## src/rtl/shft_seq.sv

```systemverilog
// Sequential zero-fill shifter: loads an (N+1)-bit word, shifts it one bit per clock
// for a requested count, and streams every shifted-out bit with a qualifier.
module shft_seq #(
    parameter int         N    = 7,
    parameter int         CW   = 4,
    parameter logic [N:0] INIT = 8'hAA
) (
    input  logic          clk,
    input  logic          rst_n,
    input  logic          strt,
    input  logic          shftdir,
    input  logic [CW-1:0] Noofshfts,
    input  logic [N:0]    din,
    output logic [N:0]    Q,
    output logic          sout,
    output logic          sout_vld,
    output logic          busy,
    output logic          done
);

    typedef enum logic [1:0] {
        S_IDLE,
        S_SHIFT,
        S_DONE
    } state_t;

    state_t        state_q;
    logic [N:0]    q_q;
    logic [CW-1:0] cnt_q;
    logic          dir_q;
    logic          sout_q;
    logic          sout_vld_q;
    logic          busy_q;
    logic          done_q;

    logic [N:0]    q_d;
    logic          sout_d;

    // q_d is the word after one more shift; sout_d is the bit that shift will emit next.
    always_comb begin
        q_d    = dir_q ? {q_q[N-1:0], 1'b0} : {1'b0, q_q[N:1]};
        sout_d = dir_q ? q_d[N] : q_d[0];
    end

    // sout/sout_vld are registered one edge early so they present the bit leaving
    // Q during the same cycle in which busy is high.
    always_ff @(posedge clk or negedge rst_n) begin
        if (!rst_n) begin
            state_q    <= S_IDLE;
            q_q        <= INIT;
            cnt_q      <= '0;
            dir_q      <= 1'b0;
            sout_q     <= 1'b0;
            sout_vld_q <= 1'b0;
            busy_q     <= 1'b0;
            done_q     <= 1'b0;
        end else begin
            case (state_q)
                S_IDLE: begin
                    done_q <= 1'b0;
                    if (strt) begin
                        q_q   <= din;
                        cnt_q <= Noofshfts;
                        dir_q <= shftdir;
                        if (Noofshfts != '0) begin
                            state_q    <= S_SHIFT;
                            busy_q     <= 1'b1;
                            sout_q     <= shftdir ? din[N] : din[0];
                            sout_vld_q <= 1'b1;
                        end else begin
                            state_q <= S_DONE;
                            done_q  <= 1'b1;
                        end
                    end
                end
                S_SHIFT: begin
                    q_q   <= q_d;
                    cnt_q <= cnt_q - CW'(1);
                    if (cnt_q == CW'(1)) begin
                        state_q    <= S_DONE;
                        busy_q     <= 1'b0;
                        done_q     <= 1'b1;
                        sout_q     <= 1'b0;
                        sout_vld_q <= 1'b0;
                    end else begin
                        sout_q     <= sout_d;
                        sout_vld_q <= 1'b1;
                    end
                end
                S_DONE: begin
                    state_q <= S_IDLE;
                    done_q  <= 1'b0;
                end
                default: begin
                    state_q    <= S_IDLE;
                    busy_q     <= 1'b0;
                    done_q     <= 1'b0;
                    sout_q     <= 1'b0;
                    sout_vld_q <= 1'b0;
                end
            endcase
        end
    end

    assign Q        = q_q;
    assign sout     = sout_q;
    assign sout_vld = sout_vld_q;
    assign busy     = busy_q;
    assign done     = done_q;

endmodule

```

## config.mk

```make
export PLATFORM = asap7
export DESIGN_NAME = shft_seq
export DESIGN_NICKNAME = d
export VERILOG_FILES = /design/src/rtl/shft_seq.sv
export SDC_FILE = /design/constraint.sdc
export NUM_CORES = 1
export LEC_CHECK = 0
export BUFFER_PORTS_ARGS = -buffer_cell BUFx2_ASAP7_75t_R
export CAP_MARGIN = 20
export CORE_MARGIN = 1.5
export CORE_UTILIZATION = 50
export CORNER = WC
export CTS_BUF_LIST = BUFx16f_ASAP7_75t_R
export DETAILED_ROUTE_END_ITERATION = 7
export HOLD_SLACK_MARGIN = 6.0
export PLACE_DENSITY = 0.78
export SLEW_MARGIN = 20
export SYNTH_ARGS = -nofsm -noshare
export SYNTH_HDL_FRONTEND = slang
export SYNTH_SLANG_ARGS = --single-unit
```

## constraint.sdc

```tcl
# times in ps, capacitances in fF
create_clock -name clk -period 440 [get_ports clk]
set_input_delay 22 -clock clk [delete_from_list [all_inputs] [get_ports clk]]
set_output_delay 22 -clock clk [all_outputs]
set_load 5 [all_outputs]
```

==> metrics.txt, run 1 <==
Tcrit/Tclk final 80.80%; Slew HR 36.65%; vias in the first global route 1323; largest net degree at the start of global routing 20; Worst Max-Slew Pin Slew 202.7 ps; Mean Syn Cell Area 0.1354 µm²; vias per cell 6.402; die area 78.55 µm²; post-route cell area 21.52 µm²; final WL 375 µm; nets@finish 189; outcome finished, final reports clean; antenna fix cells 0; highest routed layer M5; Synth Register Bits 19; crit path max fanout 13; Synth cell types 26; WL/cell 1.752 µm; register area share after synthesis 41.90%; Post-DRT Antenna Nets 0; Area contributors post-synth DFFASRHQNx1 42%, AO21x1 6.6%, AND3x1 5.1%; Worst-Skew Late Latency 50 ps; placed cell area 20.44 µm²; layout cell share with drive strength beyond 1 34.30%; worst hold path type in -> reg; commonest non-fill, non-tap cell in the layout BUFx2; clock sinks 19; required time of the worst setup path 458 ps; Slew Viols, Final 0; Setup Slack @ Placement 89.41 ps; CP Capture Type flip-flop; Placer Congestion 0.4802; commonest cells after routing, fill and taps aside 31 x BUFx2, 19 x DFFASRHQNx1, 19 x TIEHIx1, 19 x INVx1, 13 x AO21x1; Max Root-Sink Buffers 2; Final Skew 2.055 ps; post-CTS sizing 0; H-tree depth 1; Core Area 33.07 µm²; setup TNS 0 ps; Ports 28; clock-pin slew on the worst setup and hold paths 14 ps; Mapped Area 17.19 µm²; DR WL M4 37 µm; Rows 21; total number of vias 1370; WP data arrival 373 ps; P per Cell Area 14040 mW/mm²; die width 8.863 µm; die height 8.863 µm; DRT iter0 DRCs 64; DRC viols 0; final hold vios 0; FILL cells 168; Lkg Pwr 194.5 nW; number of max-cap violations 0; cts bufs inserted 3; Ys Warns 1; wl on M2 122 µm; Setup Fix Bufs, Post-CTS 0; Area growth, synth to finish 25.19%; hpwl dp 274.8 µm; first-pass GRT wire length 601 µm; Tot GR Track Use 5.917%; final worst setup slack 84.50 ps; Setup crit start kind flip-flop; Initial Utilization 51.99%; Max IR drop VDD 8.772 mV; M3 WL 193 µm; clock root buffer BUFx16f; final setup vio count 0; port bufs 27; CTS tree built; worst hold slack 8.590 ps; Fmax 2813 MHz; critical path class reg -> reg; area leader, netlist DFFASRHQNx1; Pre-Repair DR Iteration Count 3; gr ovfl total 0; cell count after synthesis 127; minimum clock period 355.5 ps; unrepaired setup endpoints after global routing no; Yosys top cell area share 41.90%
power breakdown:
group          switching [mW]  internal (mW)  total (mW)
combinational          0.0784         0.0760       0.154
clock                  0.0158         0.0372      0.0530
sequential             0.0251         0.0693      0.0945
total                   0.119          0.182       0.302
per-layer routing:
| layer | GRT usage (%) | vias to the layer above |
|---|---|---|
| M1 | - | 509 |
| M2 | 11.74 | 737 |
| M3 | 12.56 | 103 |
| M4 | 2.044 | 21 |
| M5 | 2.371 | 0 |
| M6 | 0 | 0 |
| M7 | 0 | - |
layout make-up:
cell class	count	area [µm²]	area share, %
Inverter	20	0.9185	4.268
Multi-Input combinational cell	79	8.077	37.53
Tap cell	42	1.225	5.691
Tie cell	19	0.8311	3.862
Sequential cell	19	7.203	33.47
Clock buffer	3	0.9623	4.472
Timing Repair Buffer	31	2.260	10.50
Clock inverter	1	0.04374	0.2033
what timing repair did:
| item | CTS | global route |
|---|---|---|
| endpoints found under the hold margin | 15 | 0 |
| endpoints found under the setup margin | 0 | 0 |
| hold buffers | 1 | 0 |
critical path, stage by stage (launching register included):
cell and delay, ps:
DFFASRHQNx1 147, INVx3 54, AOI21x1 49, AO21x1 34, AO32x1 37
final timing paths:
check,cells after the start,slack (ps),endpoint,from
setup / recovery,4,85,busy,state_q[0]
hold / removal,2,9,dir_q,shftdir
setup reg to reg,4,85,busy,state_q[0]
hold reg to reg,2,108,sout,sout
max in group asynchronous,2,348,Q[7],rst_n
min in group asynchronous,2,19,Q[0],rst_n
state kept, by name, summed over array words and instances (netlist names):
name,cells
Q,8
busy,1
cnt_q,4
dir_q,1
done,1
sout,1
sout_vld,1
state_q,2
synthesized netlist by cell type, drive strengths merged:
cell type	n
AO21	15
OR4	2
TIEHI	1
AO32	4
BUF	8
OR3	3
DFFASRHQN	19
AOI211	1
AND2	7
AO22	4
AO221	3
NOR2	5
NAND2	9
AOI21	1
AOI221	1
OA211	6
AND3	10
INV	20
OA21	8
through the flow:
stage | util (%) | std cells | power, mW
floorplan | - | 145 | 0.2298
global placement | 61.82 | 209 | 0.2464
CTS | 65.08 | 214 | 0.3025
finish | 65.08 | 214 | 0.3020
detailed placement | 61.82 | 209 | 0.2486
global route | 65.08 | 214 | 0.3125
cell families after synthesis:
| family | synth area share (%) |
|---|---|
| buffers and inverters | 10.86 |
| other | 0.2545 |
| flip-flops | 41.90 |
| AND/OR/NAND/NOR | 19.17 |
| AO/OA/AOI/OAI | 27.82 |
No activity file was read; power rests on OpenSTA's default activity.
==> run 2, diff against run 1 <==
Clock period 440 ps to 360 ps, I/O delays scaled along.
==> run 2 against run 1 <==
Effect of this change:
- highest routed layer unchanged
- count of clock-buffer cells in the layout unchanged
- sequential cell count unchanged
- critical path type unchanged
- final cell count increased by 1.9%
- critical endpoint is now done
==> metrics.txt, run 2 (synthesis results as in run 1) <==
minimum clock period 316.7 ps (-38.85 ps); Setup Slack @ Placement 47.37 ps (-42.04 ps); Rows 21 (unchanged); clock-pin slew on the worst setup and hold paths 14 ps (about the same); Slew Viols, Final 0 (unchanged); Layout Cells excl Fill 218 (+1.9%); crit path max fanout 8 (-5); required time of the worst setup path 381 ps (-77 ps); DRC viols 0 (unchanged); Tot GR Track Use 5.938% (+0.021 points); final hold vios 0 (unchanged); Post-DRT Antenna Nets 0 (unchanged); Ports 28 (unchanged); CP most frequent cell AO21x2; Reg2Reg Capture Point done; hpwl dp 278.5 µm (+1.3%); Pre-Repair DR Iteration Count 3 (unchanged); final WL 359 µm (-4.3%); Final Skew 2.029 ps (-0.02555 ps); Lkg Pwr 198.4 nW (+2.0%); Max IR drop VDD 10.77 mV (+23%); Tcrit/Tclk final 87.96% (+7.2 points); cts bufs inserted 3 (unchanged); H-tree depth 1 (unchanged); clock root buffer BUFx16f; P per Cell Area 16960 mW/mm² (+21%); clock sinks 19 (unchanged); port bufs 27 (unchanged); commonest cells after routing, fill and taps aside 35 x BUFx2, 19 x DFFASRHQNx1, 19 x TIEHIx1, 19 x INVx1, 13 x AO21x1; nets@finish 193 (+2.1%); WL/cell 1.647 µm (-6.0%); reg2reg path depth 4 (unchanged); max incr delay on CP 118 ps (-29 ps); number of max-cap violations 0 (unchanged); unrepaired setup endpoints after global routing no; max reg flops 8 (unchanged); worst hold path type in -> async; crit-path leading delay family compound AO/OA/AOI/OAI gates; total number of vias 1367 (-0.22%); die width 8.863 µm (unchanged); layout cell share with drive strength beyond 1 35.80% (+1.5 points); die area 78.55 µm² (unchanged); Worst Max-Slew Pin Slew 139.8 ps (-62.88 ps); final setup vio count 0 (unchanged); Slew HR 56.30% (+20 points); Setup crit start kind flip-flop; first-pass GRT wire length 595 µm (-1.0%); Buf/Inv on CP 1 (unchanged); crit path cell chain INVx1 -> AO21x2 -> AOI221x1 -> AO21x2; Worst-Skew Late Latency 50 ps (about the same); gr ovfl total 0 (unchanged); largest net degree at the start of global routing 20 (unchanged); CP Capture Type flip-flop; R2R Setup Slk 43 ps (-41 ps); final worst setup slack 43.35 ps (-41.15 ps); Tot Pwr 369.8 µW (+22%); critical path class reg -> reg; CTS tree built; worst r2r src state_q[1]; vias per cell 6.271 (-2.0%); Fmax 3158 MHz (+12%); Slowest-stage cell, CP DFFASRHQNx1; worst hold slack 11.95 ps (+3.362 ps); setup TNS 0 ps (unchanged); commonest non-fill, non-tap cell in the layout BUFx2; DRT iter0 DRCs 35 (-45%); WP data arrival 337 ps (-36 ps); DP Cell Count 212 (+1.4%); Initial Utilization 51.99% (unchanged); Area growth, synth to finish 26.89%; die height 8.863 µm (unchanged); Core Area 33.07 µm² (unchanged); Max Root-Sink Buffers 2 (unchanged); outcome finished, final reports clean; antenna fix cells 0 (unchanged); Placer Congestion 0.4718 (-1.7%); Setup Fix Bufs, Post-CTS 0 (unchanged); vias in the first global route 1307 (-1.2%)
[run 2: cell count changes in the layout (fill, tap and decap cells not counted), sizes merged]
| cell | previous run | this run |
|---|---|---|
| BUF | 34 | 38 |
[run 2: worst register-to-register path, stage delays in order (launching register included)]
cell,delay (ps)
DFFASRHQNx1,118
INVx1,37
AO21x2,62
AOI221x1,35
AO21x2,34
[run 2: metrics by stage]
stage	utilization, %	area, µm²
floorplan	-	17.98
global placement	62.48	20.66
finish	65.96	21.81
detailed placement	62.48	20.66
global route	65.96	21.81
CTS	65.96	21.81
[run 2: where the power goes]
| part | leakage (nW) | total (mW) | switching, mW | internal (mW) |
|---|---|---|---|---|
| Clock | 21.6 | 0.0641 | 0.0186 | 0.0454 |
| Combinational | 132 | 0.202 | 0.107 | 0.0948 |
| Sequential | 44.4 | 0.104 | 0.0193 | 0.0848 |
| Total | 198 | 0.370 | 0.145 | 0.225 |
[run 2: worst max path at each step]
stage / cells after the start / end / startpoint / slack (ps)
after CTS: 4 / done / state_q[1] / 45
after global placement: 4 / Q[0] / state_q[0] / 50
after global routing: 4 / done / state_q[1] / 35
final: 4 / done / state_q[1] / 43
after detailed placement: 4 / done / state_q[1] / 47
after floorplan: 5 / busy / state_q[1] / 40
[run 2: layout make-up]
cell class	instances	area (µm²)
Fill cell	178	11.26
Multi-Input combinational cell	79	8.077
Sequential cell	19	7.203
Timing Repair Buffer	35	2.552
Tap cell	42	1.225
Clock buffer	3	0.9623
Inverter	20	0.9185
Tie cell	19	0.8311
Clock inverter	1	0.04374
[run 2: layer usage]
layer,wire [µm],vias up,global-route usage [%]
M1,-,517,-
M2,123,743,11.63
M3,181,83,12.12
M4,30,24,2.358
M5,24,0,2.909
M6,0,0,0
M7,0,-,0
[run 2: what timing repair did]
item	in CTS	in global routing
hold buffers	2	0
hold endpoints to repair	16	0
resized for setup	0	0
==> run 3, diff against run 2 <==
Settings changed: CELL_PAD_IN_SITES_DETAIL_PLACEMENT from default to 1, CELL_PAD_IN_SITES_GLOBAL_PLACEMENT from default to 2, CORE_UTILIZATION 50 to 35, PLACE_DENSITY 0.78 to 0.83.
==> run 3 against run 2 <==
Effect of this change:
- core utilization is 19 points lower
- power is 1.5% higher
- wire length is 16% higher
- fmax is 6.3% lower
- die area is 28% higher
- first-iteration DRC count is 29% lower
- critical path type unchanged
- largest cell class unchanged
- highest routed layer unchanged
==> metrics.txt, run 3 (synthesis results as in run 1) <==
die height 10.01 µm (+13%); max reg flops 8 (unchanged); Worst Max-Slew Pin Slew 142.9 ps (+3.054 ps); clock-pin slew on the worst setup and hold paths 15 ps (about the same); Setup crit start kind flip-flop; Slew Viols, Final 0 (unchanged); minimum clock period 337.8 ps (+21.13 ps); Max Root-Sink Buffers 2 (unchanged); Final Skew 2.317 ps (+0.2875 ps); Worst-Skew Late Latency 50 ps (about the same); post-route cell area 22.15 µm² (+1.5%); CTS tree built; final setup vio count 0 (unchanged); clock sinks 19 (unchanged); M4 usage 2.109% (-0.25 points); Lkg Pwr 200.6 nW (+1.1%); CP Capture Type flip-flop; largest net degree at the start of global routing 20 (unchanged); Setup Fix Bufs, Post-CTS 0 (unchanged); vias in the first global route 1354 (+3.6%); port bufs 27 (unchanged); worst hold path type in -> async; crit path max fanout 11 (+3); setup TNS 0 ps (unchanged); hpwl dp 315.7 µm (+13%); GRT M2 Usage 10.63% (-1.0 points); Initial Utilization 36.56% (-15 points); unrepaired setup endpoints after global routing no; first-pass GRT wire length 658 µm (+11%); Post-CTS Hold Buffers 2 (unchanged); gr ovfl total 0 (unchanged); critical path class reg -> reg; Post-DRT Antenna Nets 0 (unchanged); cts bufs inserted 3 (unchanged); Area growth, synth to finish 28.84%; Tot GR Track Use 5.155% (-0.78 points); commonest cells after routing, fill and taps aside 35 x BUFx2, 19 x DFFASRHQNx1, 19 x TIEHIx1, 18 x INVx1, 13 x AO21x1; post-CTS sizing 0 (unchanged); total number of vias 1365 (-0.15%); Slew HR 55.35% (-0.95 points); placed cell area 20.98 µm² (+1.6%); die area 100.2 µm² (+28%); Top Usage Layer GRT M2; Tcrit/Tclk final 93.83% (+5.9 points); outcome finished, final reports clean; number of max-cap violations 0 (unchanged); WL/cell 1.828 µm (+11%); Placer Congestion 0.5106 (+8.2%); commonest non-fill, non-tap cell in the layout BUFx2; H-tree depth 1 (unchanged); FILL cells 339 (+90%); final worst setup slack 22.21 ps (-21.13 ps); Max IR drop VDD 3.190 mV (-70%); Pre-Repair DR Iteration Count 3 (unchanged); grt M3 use 10.52% (-1.6 points); WP data arrival 359 ps (+21 ps); DRC viols 0 (unchanged); Setup Slack @ Placement 22.81 ps (-24.56 ps); nets@finish 194 (+0.52%); die width 10.01 µm (+13%); final hold vios 0 (unchanged); Rows 25 (+19%); register area 7.203 µm² (unchanged); P per Cell Area 16950 mW/mm² (about the same); layout cell share with drive strength beyond 1 36.72% (+0.93 points); area of the multi-input gates 8.077 µm² (unchanged); required time of the worst setup path 381 ps (about the same); Ports 28 (unchanged); Core Area 47.02 µm² (+42%); DRT iter0 DRCs 25 (-29%); vias per cell 6.013 (-4.1%); Fmax 2960 MHz (-6.3%); antenna fix cells 0 (unchanged); clock root buffer BUFx16f; final WL 415 µm (+16%)
## run 3: changes by cell type in the layout (fill, tap and decap cells not counted), sizes merged
cell / change
BUF: +1
## run 3: area by class of cell
| cell class | count | share of cell area [%] |
|---|---|---|
| clock inverter | 1 | 0.2633 |
| tap | 50 | 6.583 |
| inverter | 20 | 4.147 |
| timing repair buffer | 36 | 11.92 |
| sequential | 19 | 32.52 |
| multi-input combinational | 79 | 36.47 |
| clock buffer | 3 | 4.345 |
| tie | 19 | 3.752 |
## run 3: power breakdown
group	switching, mW	internal [mW]	leakage, nW
registers	0.0184	0.0847	44.4
logic	0.111	0.0958	134
clock network	0.0193	0.0456	21.9
total	0.149	0.226	201
## run 3: path summary, 6_finish.rpt
path	from	endpoint	slack (ps)	cells after the start
max	state_q[0]	done	22	4
min	rst_n	Q[0]	15	2
max reg2reg	state_q[0]	done	22	4
min reg2reg	busy	busy	102	2
max in group asynchronous	rst_n	Q[5]	272	2
min in group clk	Noofshfts[2]	cnt_q[2]	28	3
## run 3: critical path, cell delays in order, from the launching register on
cell and delay, ps:
DFFASRHQNx1 112, BUFx2 66, AO21x2 64, AOI221x1 33, AO21x2 33
## run 3: through the flow
stage          utilization, %  std cells  total power, mW  hold slack, ps
2_1_floorplan               -        145           0.2809          -24.84
3_3_place_gp            44.62        221           0.3085           47.73
3_5_place_dp            44.62        221           0.3108           48.69
4_1_cts                 47.10        227           0.3776           16.33
5_1_grt                 47.10        227           0.3900           19.37
6_report                47.10        227           0.3755           14.56
## run 3: routing by layer
metal / wire [µm] / up-vias
M1: - / 519
M2: 157 / 763
M3: 204 / 66
M4: 35 / 17
M5: 16 / 0
M6: 0 / 0
M7: 0 / -
